$ cat config.mk
export PLATFORM = asap7
export DESIGN_NAME = matrix_buffer
export DESIGN_NICKNAME = d
export VERILOG_FILES = /design/src/rtl/matrix_buffer.sv
export SDC_FILE = /design/constraint.sdc
export NUM_CORES = 1
export LEC_CHECK = 0
export BUFFER_PORTS_ARGS = -buffer_cell BUFx2_ASAP7_75t_R
export CAP_MARGIN = 20
export CORE_MARGIN = 1
export CORE_UTILIZATION = 43
export CORNER = TC
export CTS_CLUSTER_DIAMETER = 30
export DETAILED_ROUTE_END_ITERATION = 12
export SKIP_LAST_GASP = 1
export SLEW_MARGIN = 5
export SYNTH_ARGS = -nofsm -noshare
export SYNTH_HDL_FRONTEND = slang
export SYNTH_SLANG_ARGS = --single-unit
$ cat constraint.sdc
# times in ps, capacitances in fF
create_clock -name clk -period 1030 [get_ports clk]
set_clock_uncertainty 20 [all_clocks]
set_input_delay 206 -clock clk [delete_from_list [all_inputs] [get_ports clk]]
set_output_delay 206 -clock clk [all_outputs]
set_load 3 [all_outputs]
$ cat src/rtl/matrix_buffer.sv
`default_nettype none
// ============================================================================
// Module   : matrix_buffer
// Purpose  : LINES x DEPTH element store streamed out diagonally (skewed) to
//            feed a systolic array; optional transpose via
//            MATRIX_BUFFER_TRANSPOSE_EN.
// Revision : 1.0 - initial release
// ============================================================================
module matrix_buffer #(
    parameter int DATA_WIDTH = 8,
    parameter int LINES      = 4,
    parameter int DEPTH      = 4
) (
    input  logic                          clk,
    input  logic                          rst,
    input  logic                          wr_en,
    input  logic [$clog2(LINES)-1:0]      wr_line,
    input  logic [$clog2(DEPTH)-1:0]      wr_elem,
    input  logic [DATA_WIDTH-1:0]         wr_data,
    input  logic                          start,
`ifdef MATRIX_BUFFER_TRANSPOSE_EN
    input  logic                          transpose,
`endif
    output logic                          ready,
    output logic                          busy,
    output logic                          done,
    output logic                          wr_err,
    output logic [LINES-1:0]              stream_valid,
    output logic [LINES*DATA_WIDTH-1:0]   stream_data
);

    localparam int LW = $clog2(LINES);
    localparam int EW = $clog2(DEPTH);
    localparam int TW = $clog2(DEPTH + LINES - 1);
    localparam logic [TW-1:0] C_T_LAST = TW'(DEPTH + LINES - 2);

    typedef enum logic [1:0] {
        ST_IDLE   = 2'd0,
        ST_STREAM = 2'd1,
        ST_DONE   = 2'd2
    } state_t;

    state_t                r_state;
    state_t                w_state_nxt;
    logic [TW-1:0]         r_t;
    logic [TW-1:0]         w_t_nxt;
    logic                  r_wr_err;
    logic                  w_line_ok;
    logic                  w_elem_ok;
    logic                  w_wr_in_range;
    logic [DATA_WIDTH-1:0] r_mem [LINES][DEPTH];

    // ------------------------------------------------------------------
    // Write address range check (only meaningful for non-power-of-2 sizes)
    // ------------------------------------------------------------------
    if ((1 << LW) == LINES) begin : g_line_pow2
        assign w_line_ok = 1'b1;
    end else begin : g_line_npow2
        assign w_line_ok = (wr_line < LW'(LINES));
    end

    if ((1 << EW) == DEPTH) begin : g_elem_pow2
        assign w_elem_ok = 1'b1;
    end else begin : g_elem_npow2
        assign w_elem_ok = (wr_elem < EW'(DEPTH));
    end

    assign w_wr_in_range = w_line_ok && w_elem_ok;

    // ------------------------------------------------------------------
    // FSM
    // ------------------------------------------------------------------
    always_ff @(posedge clk or posedge rst) begin
        if (rst) begin
            r_state <= ST_IDLE;
            r_t     <= '0;
        end else begin
            r_state <= w_state_nxt;
            r_t     <= w_t_nxt;
        end
    end

    always_comb begin
        w_state_nxt = r_state;
        w_t_nxt     = r_t;
        ready       = 1'b0;
        busy        = 1'b0;
        done        = 1'b0;
        case (r_state)
            ST_IDLE: begin
                ready = 1'b1;
                if (start) begin
                    w_state_nxt = ST_STREAM;
                    w_t_nxt     = '0;
                end
            end
            ST_STREAM: begin
                busy = 1'b1;
                if (r_t == C_T_LAST) begin
                    w_state_nxt = ST_DONE;
                    w_t_nxt     = '0;
                end else begin
                    w_t_nxt = r_t + TW'(1);
                end
            end
            ST_DONE: begin
                busy        = 1'b1;
                done        = 1'b1;
                w_state_nxt = ST_IDLE;
                w_t_nxt     = '0;
            end
            default: begin
                w_state_nxt = ST_IDLE;
                w_t_nxt     = '0;
            end
        endcase
    end

    // ------------------------------------------------------------------
    // Storage: writes only land while idle
    // ------------------------------------------------------------------
    always_ff @(posedge clk or posedge rst) begin
        if (rst) begin
            for (int l = 0; l < LINES; l++) begin
                for (int e = 0; e < DEPTH; e++) begin
                    r_mem[l][e] <= '0;
                end
            end
        end else if (wr_en && w_wr_in_range && (r_state == ST_IDLE)) begin
            r_mem[wr_line][wr_elem] <= wr_data;
        end
    end

    always_ff @(posedge clk or posedge rst) begin
        if (rst) begin
            r_wr_err <= 1'b0;
        end else begin
            r_wr_err <= wr_en && w_wr_in_range && (r_state != ST_IDLE);
        end
    end

    assign wr_err = r_wr_err;

`ifdef MATRIX_BUFFER_TRANSPOSE_EN
    logic r_transpose;

    if (LINES != DEPTH) begin : g_transpose_check
        $error("matrix_buffer: transpose requires LINES == DEPTH");
    end

    // Latched on the start edge so the whole stream uses one orientation
    always_ff @(posedge clk or posedge rst) begin
        if (rst) begin
            r_transpose <= 1'b0;
        end else if ((r_state == ST_IDLE) && start) begin
            r_transpose <= transpose;
        end
    end
`endif

    // ------------------------------------------------------------------
    // Skewed read-out: line l lags line 0 by l cycles
    // ------------------------------------------------------------------
    for (genvar gl = 0; gl < LINES; gl++) begin : g_line
        logic [TW:0]           w_off;
        logic                  w_hit;
        logic [DATA_WIDTH-1:0] w_elem;

        // Extra MSB acts as the borrow flag for t < l
        assign w_off = {1'b0, r_t} - (TW+1)'(gl);
        assign w_hit = (r_state == ST_STREAM) && !w_off[TW]
                       && (w_off[TW-1:0] < TW'(DEPTH));

`ifdef MATRIX_BUFFER_TRANSPOSE_EN
        assign w_elem = r_transpose ? r_mem[w_off[LW-1:0]][gl]
                                    : r_mem[gl][w_off[EW-1:0]];
`else
        assign w_elem = r_mem[gl][w_off[EW-1:0]];
`endif

        assign stream_valid[gl]                          = w_hit;
        assign stream_data[gl*DATA_WIDTH +: DATA_WIDTH]  = w_hit ? w_elem : '0;
    end

endmodule
`default_nettype wire

==> results of run 1 <==
critical path: cells and delay by family, from the launching register on:
family | cells | cell delay [ps]
AO/OA/AOI/OAI | 2 | 112
buffers and inverters | 2 | 81
flip-flops | 1 | 61
synth_stat cells, types with 2 or more instances:
library cell  number
OR3x1             12
NOR2x1             3
OA211x2           65
INVx1             83
OR4x1             10
AOI21x1            3
BUFx2             41
BUFx6f            13
OR2x2             12
OR4x2              2
DFFASRHQNx1      134
NAND2x1          166
BUFx3             18
AND2x2             3
AND3x1             9
AO21x1            17
OA21x2           164
sequential cells by signal, summed over array words and instances (netlist names):
register  flops
r_t           3
wr_err        1
r_state       2
r_mem       128
power by group:
group          switching [uW]  internal [uW]
logic                     179            202
clock network            57.6           96.5
registers                37.8            223
metal layers:
metal / part of all wire (%) / up-vias / track usage [%]
M1: - / 2656 / -
M2: 43 / 4190 / 22.1
M3: 45 / 411 / 15.5
M4: 9.6 / 46 / 2.46
M5: 1.8 / 0 / 2.00
M6: 0 / 0 / 0
M7: 0 / - / 0
stage by stage:
stage	util [%]	hold WS (ps)	area (um2)	power [uW]	setup slack [ps]
6_report	48.4	50.1	120	796	392
3_5_place_dp	46.4	50.1	115	646	488
5_1_grt	48.4	51.4	120	826	383
4_1_cts	48.4	50.4	120	801	399
3_3_place_gp	46.4	50.3	115	647	494
2_1_floorplan	-	48.5	114	592	443
worst max-delay path by stage:
stage	startpoint	to	slack, ps	depth (start not counted)
2_1_floorplan	rst	r_mem[0]$_DFFE_PP0P_	443	1
3_3_place_gp	r_t[1]$_DFFE_PP0P_	stream_data[18]	494	5
3_5_place_dp	r_t[1]$_DFFE_PP0P_	stream_data[17]	488	5
4_1_cts	r_t[1]$_DFFE_PP0P_	stream_data[17]	399	5
5_1_grt	r_t[1]$_DFFE_PP0P_	stream_data[17]	383	5
6_report	r_t[1]$_DFFE_PP0P_	stream_data[8]	392	4
cells by family (layout without fill, tap and decap cells):
group	after synthesis	in the layout	share of synthesized area (%)
other	1	134	0.0406
flip-flops	134	134	47.1
AND/OR/NAND/NOR	223	223	18.6
XOR/XNOR	1	1	0.149
AO/OA/AOI/OAI	250	250	24.4
buffers and inverters	157	168	9.63
area by class of cell:
cell class                      instances  area [um2]  share of cell area [%]
Sequential cell                       134        50.8                    42.5
Multi-Input combinational cell        474        46.5                    38.9
Tie cell                              134        5.86                    4.90
Clock buffer                           25        4.84                    4.05
Timing Repair Buffer                   59        4.36                    3.65
Inverter                               83        3.67                    3.07
Tap cell                              116        3.38                    2.83
Clock inverter                          1      0.0875                  0.0732
==> results.tsv, run 1 <==
stage	metric	value	unit
layout	final antenna diode count	0	
clock_network	cell at the root of the clock tree	BUFx4	
setup_path	depth of the worst register-to-register path	4	
grt	total grt overflow	0	
logic_synthesis	Area contributors post-synth	DFFASRHQNx1, OA21x2, NAND2x1, OA211x2, INVx1	
setup_path	critical path type	flip-flop to output port	
timing	total count of hold-check failures in the final report	0	
clock_network	clock tree from TritonCTS	done	
layout	most frequent cells in the layout	NAND2x1, OA21x2, DFFASRHQNx1, TIEHIx1, INVx1	
floorplanning	IO Pins	56	
drt	Total Wirelength	2.21	mm
layout	Net count, final	919	
logic_synthesis	number of unique standard cell types used by synthesis	28	
placement	count of placed standard cells including taps	1000	
setup_path	worst path required time	804	ps
placement	HPWL Detailed	1.32	mm
logic_synthesis	proportion of register bits with asynchronous set or reset after synthesis	100	%
clock_network	CTS H-tree depth	4	
drt	Detail Route M3 WL	1.00	mm
clock_network	clock slew at the register clock pins of the worst setup and hold paths	14	ps
placement	last weighted congestion value of the routability-driven placer	0.553	
clock_network	count of hold buffers inserted by post-cts repair	0	
placement	number of buffers added on ports	55	
timing	Max Clk Rate	1.57	GHz
layout	count of filler cells inserted in the layout	1360	
floorplanning	Die Y	17.8	um
setup_path	library cell contributing the largest single delay on the critical path	OA211x2	
layout	ratio of cells with drive above 1 in the final layout	36.8	%
drt	post-detailed-route wirelength per cell	2.15	um
timing	worst slew margin relative to its limit	2.63	%
power_and_ir_drop	P_leak	0.0891	uW
setup_path	Arrival @ worst endpoint	412	ps
hold_path	class of the tightest hold or removal check	flip-flop to flip-flop	
drt	drt first pass iters	4	
clock_network	post-cts sizing count	0	
hold_path	number of cells on the worst hold path	2	
floorplanning	Core Rows	58	
drt	violation count after the first detailed-route iteration	190	
grt	vias in the first global route	6265	
logic_synthesis	Seq cells post-synth	134	
layout	most frequent standard cell in the layout excluding fill and tap cells	NAND2x1	
logic_synthesis	count of synthesis-stage warnings from yosys	1	
hold_path	startpoint of the tightest hold check path	r_mem[49]$_DFFE_PP0P_	
clock_network	Post CTS Setup Buffer Count	0	
setup_path	worst-path cell chain	BUFx3, OA211x2, OA21x2, BUFx2	
logic_synthesis	share of synthesized area occupied by flip-flops and latches	47.1	%
flow_run	Max Cap Violations	0	
drt	count of unresolved DRC violations after routing	0	
power_and_ir_drop	worst vdd rail ir drop	0.00250	V
setup_path	Worst setup EP type	output port	
timing	final period utilization	61.9	%
grt	GRT Util Overall	8.49	%
grt	maximum number of pins on one net before global-route repair	77	
logic_synthesis	cell taking the most area after synthesis	DFFASRHQNx1	
floorplanning	core box area	247	um2
drt	DRT M2 WL	954	um
setup_path	crit start category	flip-flop	
setup_path	largest driver fanout on the critical path	76	
floorplanning	die footprint	318	um2
logic_synthesis	main flop type after synthesis	DFFASRHQNx1	
timing	unrepaired setup endpoints after global routing	no	
logic_synthesis	number of standard cells after synthesis	766	
clock_network	number of clock buffers inserted by TritonCTS	17	
outcome	status	completed	
setup_path	Worst R2R End	r_mem[28]$_DFFE_PP0P_	
logic_synthesis	Cell Area, Synth	108	um2
clock_network	Skew-Pair Late Insertion Delay	83	ps
clock_network	clk buf depth	2	
drt	Via-to-Cell Ratio	7.12	
layout	area overhead of the layout relative to synthesis	10.9	%
drt	count of nets left with antenna violations after detail routing	0	
setup_path	internal reg-to-reg setup slack	671	ps
drt	overall via count from detail_route	7303	
grt	wire length of the first global-routing pass	3.45	mm
timing	slew at the pin closest to its max-slew limit	312	ps
drt	amount of wire on M4 after detailed routing	212	um
logic_synthesis	top-area cell type share of the netlist area	47.1	%
setup_path	reg2reg start	r_state[1]$_DFFE_PP0P_	
setup_path	maximum single-stage delay on the critical path	84	ps
power_and_ir_drop	Power Density	6660	nW/um2
floorplanning	width of the chip	17.8	um
floorplanning	Initial Util	43.6	%
timing	final sum of negative setup slack	0	ps
logic_synthesis	syn avg cell area	0.141	um2
timing	Period minus WS final	638	ps
layout	Final Non-Filler Cells	1026	
hold_path	destination of the worst hold path	r_mem[49]$_DFFE_PP0P_	
timing	Final Max Slew Viols	0	
timing	number of failing setup endpoints in the final timing report	0	
clock_network	CTS sink count	134	
Power figures use the tool's default switching activity.
==> run 2: changes to the inputs <==
==> constraint.sdc (replaced) <==
# times in ps, capacitances in fF
create_clock -name clk -period 630 [get_ports clk]
set_clock_uncertainty 20 [all_clocks]
set_input_delay 126 -clock clk [delete_from_list [all_inputs] [get_ports clk]]
set_output_delay 126 -clock clk [all_outputs]
set_load 3 [all_outputs]
==> run 2 against run 1 <==
  * Flip-flop and latch count did not move
  * Total power rose by 65%
  * Combinational power rose by 62%
  * Global-route usage barely moved
  * Setup slack got worse by 330 ps
  * Routed wire length fell by 0.14%
  * Critical path depth did not move
  * Highest routed layer unchanged
==> results.tsv, run 2 (synthesis results as in run 1) <==
stage	metric	value	unit
outcome	status	completed	
setup_path	worst-path cell chain	BUFx6f, OA211x2, OA21x2, BUFx2	
setup_path	Worst setup EP type	output port	
setup_path	maximum single-stage delay on the critical path	86	ps
drt	Detail Route M3 WL	1.04	mm
layout	most frequent cells in the layout	NAND2x1, OA21x2, DFFASRHQNx1, TIEHIx1, INVx1	
setup_path	reg2reg start	r_state[1]$_DFFE_PP0P_	
setup_path	Worst R2R End	r_mem[25]$_DFFE_PP0P_	
timing	final period utilization	90.5	%
drt	DRT M2 WL	945	um
floorplanning	Die Y	17.8	um
setup_path	internal reg-to-reg setup slack	273	ps
timing	Final Max Slew Viols	0	
timing	final sum of negative setup slack	0	ps
timing	total count of hold-check failures in the final report	0	
drt	drt first pass iters	3	
flow_run	Max Cap Violations	0	
layout	ratio of cells with drive above 1 in the final layout	37.4	%
drt	violation count after the first detailed-route iteration	199	
setup_path	crit start category	flip-flop	
floorplanning	IO Pins	56	
hold_path	class of the tightest hold or removal check	flip-flop to flip-flop	
clock_network	clock tree from TritonCTS	done	
grt	total grt overflow	0	
grt	wire length of the first global-routing pass	3.45	mm
drt	Via-to-Cell Ratio	6.98	
grt	vias in the first global route	6263	
floorplanning	die footprint	318	um2
hold_path	number of cells on the worst hold path	2	
power_and_ir_drop	P_leak	0.0897	uW
setup_path	Arrival @ worst endpoint	424	ps
layout	flip-flop count of the largest register, all copies and words added	128	
drt	Total Wirelength	2.21	mm
power_and_ir_drop	worst vdd rail ir drop	0.00378	V
timing	final worst-path setup slack	60.0	ps
clock_network	clk buf depth	2	
clock_network	CTS sink count	134	
timing	slew at the pin closest to its max-slew limit	318	ps
floorplanning	width of the chip	17.8	um
layout	count of filler cells inserted in the layout	1366	
floorplanning	Core Rows	58	
layout	area overhead of the layout relative to synthesis	11.5	%
placement	number of buffers added on ports	55	
placement	HPWL Detailed	1.37	mm
layout	Net count, final	920	
clock_network	Skew-Pair Late Insertion Delay	84	ps
clock_network	number of clock buffers inserted by TritonCTS	17	
layout	Largest regs	r_mem (128), r_t (3), r_state (2)	
timing	worst hold margin	50.0	ps
setup_path	library cell contributing the largest single delay on the critical path	OA211x2	
layout	area of all placed cells without fillers	120	um2
drt	overall via count from detail_route	7208	
drt	count of nets left with antenna violations after detail routing	0	
clock_network	cell at the root of the clock tree	BUFx4	
power_and_ir_drop	Power Density	10900	nW/um2
clock_network	count of hold buffers inserted by post-cts repair	0	
layout	Finished Core Util	48.6	%
setup_path	largest driver fanout on the critical path	95	
drt	count of unresolved DRC violations after routing	0	
clock_network	CTS H-tree depth	4	
placement	post-placement setup slack	110	ps
timing	number of failing setup endpoints in the final timing report	0	
timing	unrepaired setup endpoints after global routing	no	
setup_path	worst path required time	484	ps
clock_network	clock slew at the register clock pins of the worst setup and hold paths	15	ps
grt	GRT Util Overall	8.49	%
timing	worst slew margin relative to its limit	0.713	%
placement	Placed Area	115	um2
layout	sequential cell area	50.8	um2
floorplanning	Initial Util	43.6	%
floorplanning	core box area	247	um2
layout	most frequent standard cell in the layout excluding fill and tap cells	NAND2x1	
drt	post-detailed-route wirelength per cell	2.14	um
timing	Max Clk Rate	1.75	GHz
setup_path	depth of the worst register-to-register path	4	
timing	Period minus WS final	570	ps
drt	amount of wire on M4 after detailed routing	185	um
hold_path	destination of the worst hold path	r_mem[82]$_DFFE_PP0P_	
drt	top sig layer	M5	
hold_path	startpoint of the tightest hold check path	r_mem[82]$_DFFE_PP0P_	
grt	maximum number of pins on one net before global-route repair	96	
placement	last weighted congestion value of the routability-driven placer	0.532	
layout	final antenna diode count	0	
setup_path	critical path type	flip-flop to output port	
layout	area of the multi-input gates	46.5	um2
layout	register with the highest flop count	r_mem	
-- run 2: changes by cell type in the layout (fill, tap and decap cells not counted), sizes merged --
cell	before	now
INV	84	91
-- run 2: where the power goes --
| group | internal (uW) | switching [uW] |
|---|---|---|
| registers | 365 | 67.1 |
| clock network | 157 | 105 |
| logic | 330 | 288 |
| total | 851 | 461 |
-- run 2: worst max-delay path by stage --
stage | depth (start not counted) | from | slack (ps) | endpoint
2_1_floorplan | 1 | rst | 123 | r_mem[0]$_DFFE_PP0P_
3_3_place_gp | 4 | r_t[0]$_DFFE_PP0P_ | 112 | stream_data[22]
3_5_place_dp | 4 | r_t[0]$_DFFE_PP0P_ | 110 | stream_data[22]
4_1_cts | 4 | r_t[0]$_DFFE_PP0P_ | 18 | stream_data[22]
5_1_grt | 5 | r_t[1]$_DFFE_PP0P_ | 61 | stream_data[28]
6_report | 4 | r_t[1]$_DFFE_PP0P_ | 60 | stream_data[12]
-- run 2: cell type report --
cell class,count,share of cell area [%]
Sequential cell,134,42.3
Tie cell,134,4.88
Clock inverter,8,0.583
Inverter,83,3.07
Multi-Input combinational cell,474,38.7
Tap cell,116,2.82
Timing Repair Buffer,60,3.75
Clock buffer,24,3.86
-- run 2: repair_timing --
action / CTS / global route
setup endpoints to repair: 0 / 1
resized for setup: 0 / 1
endpoints found under the hold margin: 0 / 0
setup buffers: 0 / 0
-- run 2: routing by layer --
metal / vias to the layer above / track usage, %
M1: 2664 / -
M2: 4172 / 22.0
M3: 330 / 15.9
M4: 42 / 2.20
M5: 0 / 1.81
M6: 0 / 0
M7: - / 0
-- run 2: worst max-delay path, delay by kind of cell (launching register included) --
family	cells	cell delay (ps)
AOI/OAI and AO/OA	2	112
DFF	1	70
buffers and inverters	2	63
-- run 2: stage by stage --
step                std cells  total power, uW
global route             1033             1360
finish                   1033             1310
global placement         1001             1060
CTS                      1033             1320
detailed placement       1001             1060
floorplan                 899              967
==> run 3: changes to the inputs <==
==> constraint.sdc (replaced) <==
# times in ps, capacitances in fF
create_clock -name clk -period 570 [get_ports clk]
set_clock_uncertainty 20 [all_clocks]
set_input_delay 114 -clock clk [delete_from_list [all_inputs] [get_ports clk]]
set_output_delay 114 -clock clk [all_outputs]
set_load 3 [all_outputs]
==> run 3 against run 2 <==
  * Sequential share of layout area shrank 0.051 points
  * Setup slack got worse by 17 ps
  * Final cell count rose by 0.19%
  * Core utilization is 0.059 points higher
  * First-iteration DRC count increased by 1.5%
  * Via count grew 1.1%
  * Worst hold slack got worse by 23 ps
  * Register-to-register slack lost 65 ps
  * Die area is the same
  * Critical path depth is the same
  * Largest cell class unchanged
  * Highest routed layer unchanged
==> results.tsv, run 3 (synthesis results as in run 1) <==
stage	metric	value	unit
outcome	status	completed	
layout	Net count, final	922	
clock_network	CTS H-tree depth	4	
power_and_ir_drop	P_leak	0.0899	uW
timing	total count of hold-check failures in the final report	0	
layout	area of all placed cells without fillers	120	um2
clock_network	number of clock buffers inserted by TritonCTS	17	
layout	flip-flop count of the largest register, all copies and words added	128	
power_and_ir_drop	Power Density	12100	nW/um2
hold_path	class of the tightest hold or removal check	primary input to async pin	
setup_path	library cell contributing the largest single delay on the critical path	DFFASRHQNx1	
grt	vias in the first global route	6183	
layout	most frequent cells in the layout	NAND2x1, OA21x2, DFFASRHQNx1, TIEHIx1, INVx1	
timing	final worst-path setup slack	42.5	ps
setup_path	maximum single-stage delay on the critical path	74	ps
setup_path	internal reg-to-reg setup slack	209	ps
grt	GRT Util Overall	8.50	%
setup_path	Worst setup EP type	output port	
floorplanning	die footprint	318	um2
timing	Final Max Slew Viols	0	
setup_path	Worst R2R End	r_mem[27]$_DFFE_PP0P_	
drt	drt first pass iters	6	
placement	number of buffers added on ports	55	
placement	post-placement setup slack	146	ps
clock_network	clock slew at the register clock pins of the worst setup and hold paths	16	ps
setup_path	depth of the worst register-to-register path	4	
drt	count of unresolved DRC violations after routing	0	
setup_path	largest driver fanout on the critical path	95	
setup_path	reg2reg start	r_state[1]$_DFFE_PP0P_	
timing	Max Clk Rate	1.90	GHz
setup_path	crit start category	flip-flop	
drt	post-detailed-route wirelength per cell	2.14	um
floorplanning	Core Rows	58	
timing	Period minus WS final	527	ps
clock_network	CTS sink count	134	
placement	HPWL Detailed	1.36	mm
layout	Final Non-Filler Cells	1035	
floorplanning	IO Pins	56	
drt	count of nets left with antenna violations after detail routing	0	
clock_network	Skew-Pair Late Insertion Delay	85	ps
timing	slew at the pin closest to its max-slew limit	232	ps
grt	GR Layer Usage M2	22.6	%
layout	area overhead of the layout relative to synthesis	11.6	%
drt	overall via count from detail_route	7286	
layout	most frequent standard cell in the layout excluding fill and tap cells	NAND2x1	
clock_network	post-cts sizing count	0	
clock_network	Post CTS Setup Buffer Count	0	
timing	number of failing setup endpoints in the final timing report	0	
setup_path	Arrival @ worst endpoint	393	ps
setup_path	worst-path cell chain	BUFx6f, OA211x2, OA21x2, BUFx2	
timing	worst hold margin	26.8	ps
timing	unrepaired setup endpoints after global routing	no	
clock_network	clk buf depth	2	
setup_path	Buf/Inv on CP	2	
floorplanning	core box area	247	um2
setup_path	cell class contributing the biggest share of worst-path delay	compound AO/OA/AOI/OAI gates	
power_and_ir_drop	worst vdd rail ir drop	0.00561	V
drt	Total Wirelength	2.22	mm
layout	ratio of cells with drive above 1 in the final layout	37.4	%
grt	total grt overflow	0	
layout	register with the highest flop count	r_mem	
setup_path	critical path type	flip-flop to output port	
floorplanning	Die Y	17.8	um
grt	busiest layer in global routing	M2	
grt	M3 GRT Util	15.6	%
clock_network	count of hold buffers inserted by post-cts repair	0	
grt	wire length of the first global-routing pass	3.44	mm
placement	Placed Area	115	um2
timing	worst slew margin relative to its limit	27.6	%
clock_network	cell at the root of the clock tree	BUFx4	
floorplanning	Initial Util	43.6	%
placement	last weighted congestion value of the routability-driven placer	0.535	
grt	maximum number of pins on one net before global-route repair	96	
clock_network	clock tree from TritonCTS	done	
drt	violation count after the first detailed-route iteration	202	
setup_path	worst path required time	436	ps
layout	Largest regs	r_mem (128), r_t (3), r_state (2)	
layout	final antenna diode count	0	
floorplanning	width of the chip	17.8	um
timing	final sum of negative setup slack	0	ps
grt	M4 usage	2.15	%
timing	final period utilization	92.5	%
placement	count of placed standard cells including taps	1003	
flow_run	Max Cap Violations	0	
drt	Via-to-Cell Ratio	7.04	
[run 3: worst max path at each step]
| stage | startpoint | to | slack [ps] | cells after the start |
|---|---|---|---|---|
| after floorplan | rst | r_mem[0]$_DFFE_PP0P_ | 75 | 1 |
| after global placement | r_state[0]$_DFFE_PP0P_ | stream_data[27] | 151 | 5 |
| after detailed placement | r_state[0]$_DFFE_PP0P_ | stream_data[28] | 146 | 5 |
| after CTS | r_state[0]$_DFFE_PP0P_ | stream_data[26] | 53 | 5 |
| after global routing | r_state[0]$_DFFE_PP0P_ | stream_data[26] | 36 | 5 |
| final | r_t[1]$_DFFE_PP0P_ | stream_data[20] | 43 | 4 |
[run 3: final cells by class]
class	instances	area, um2
tie	134	5.86
fill	1392	127
tap	116	3.38
clock buffer	23	4.46
clock inverter	9	0.744
inverter	83	3.67
sequential	134	50.8
multi-input combinational	474	46.5
timing repair buffer	62	4.80
[run 3: per-stage QoR]
step | total power [uW] | utilization, %
detailed placement | 1170 | 46.6
floorplan | 1070 | -
finish | 1450 | 48.7
global placement | 1180 | 46.6
global route | 1500 | 48.7
CTS | 1460 | 48.7
[run 3: metal layers]
layer / part of all wire [%] / wire [um] / vias to the layer above
M1: - / - / 2668
M2: 44 / 969 / 4210
M3: 46 / 1030 / 367
M4: 8.4 / 187 / 41
M5: 1.4 / 31 / 0
M6: 0 / 0 / 0
M7: 0 / 0 / -
[run 3: report_power, final]
| group | switching [uW] | total [uW] | leakage, uW | internal (uW) |
|---|---|---|---|---|
| clock network | 116 | 283 | 0.00748 | 167 |
| registers | 68.5 | 471 | 0.0256 | 403 |
| logic | 329 | 695 | 0.0569 | 366 |
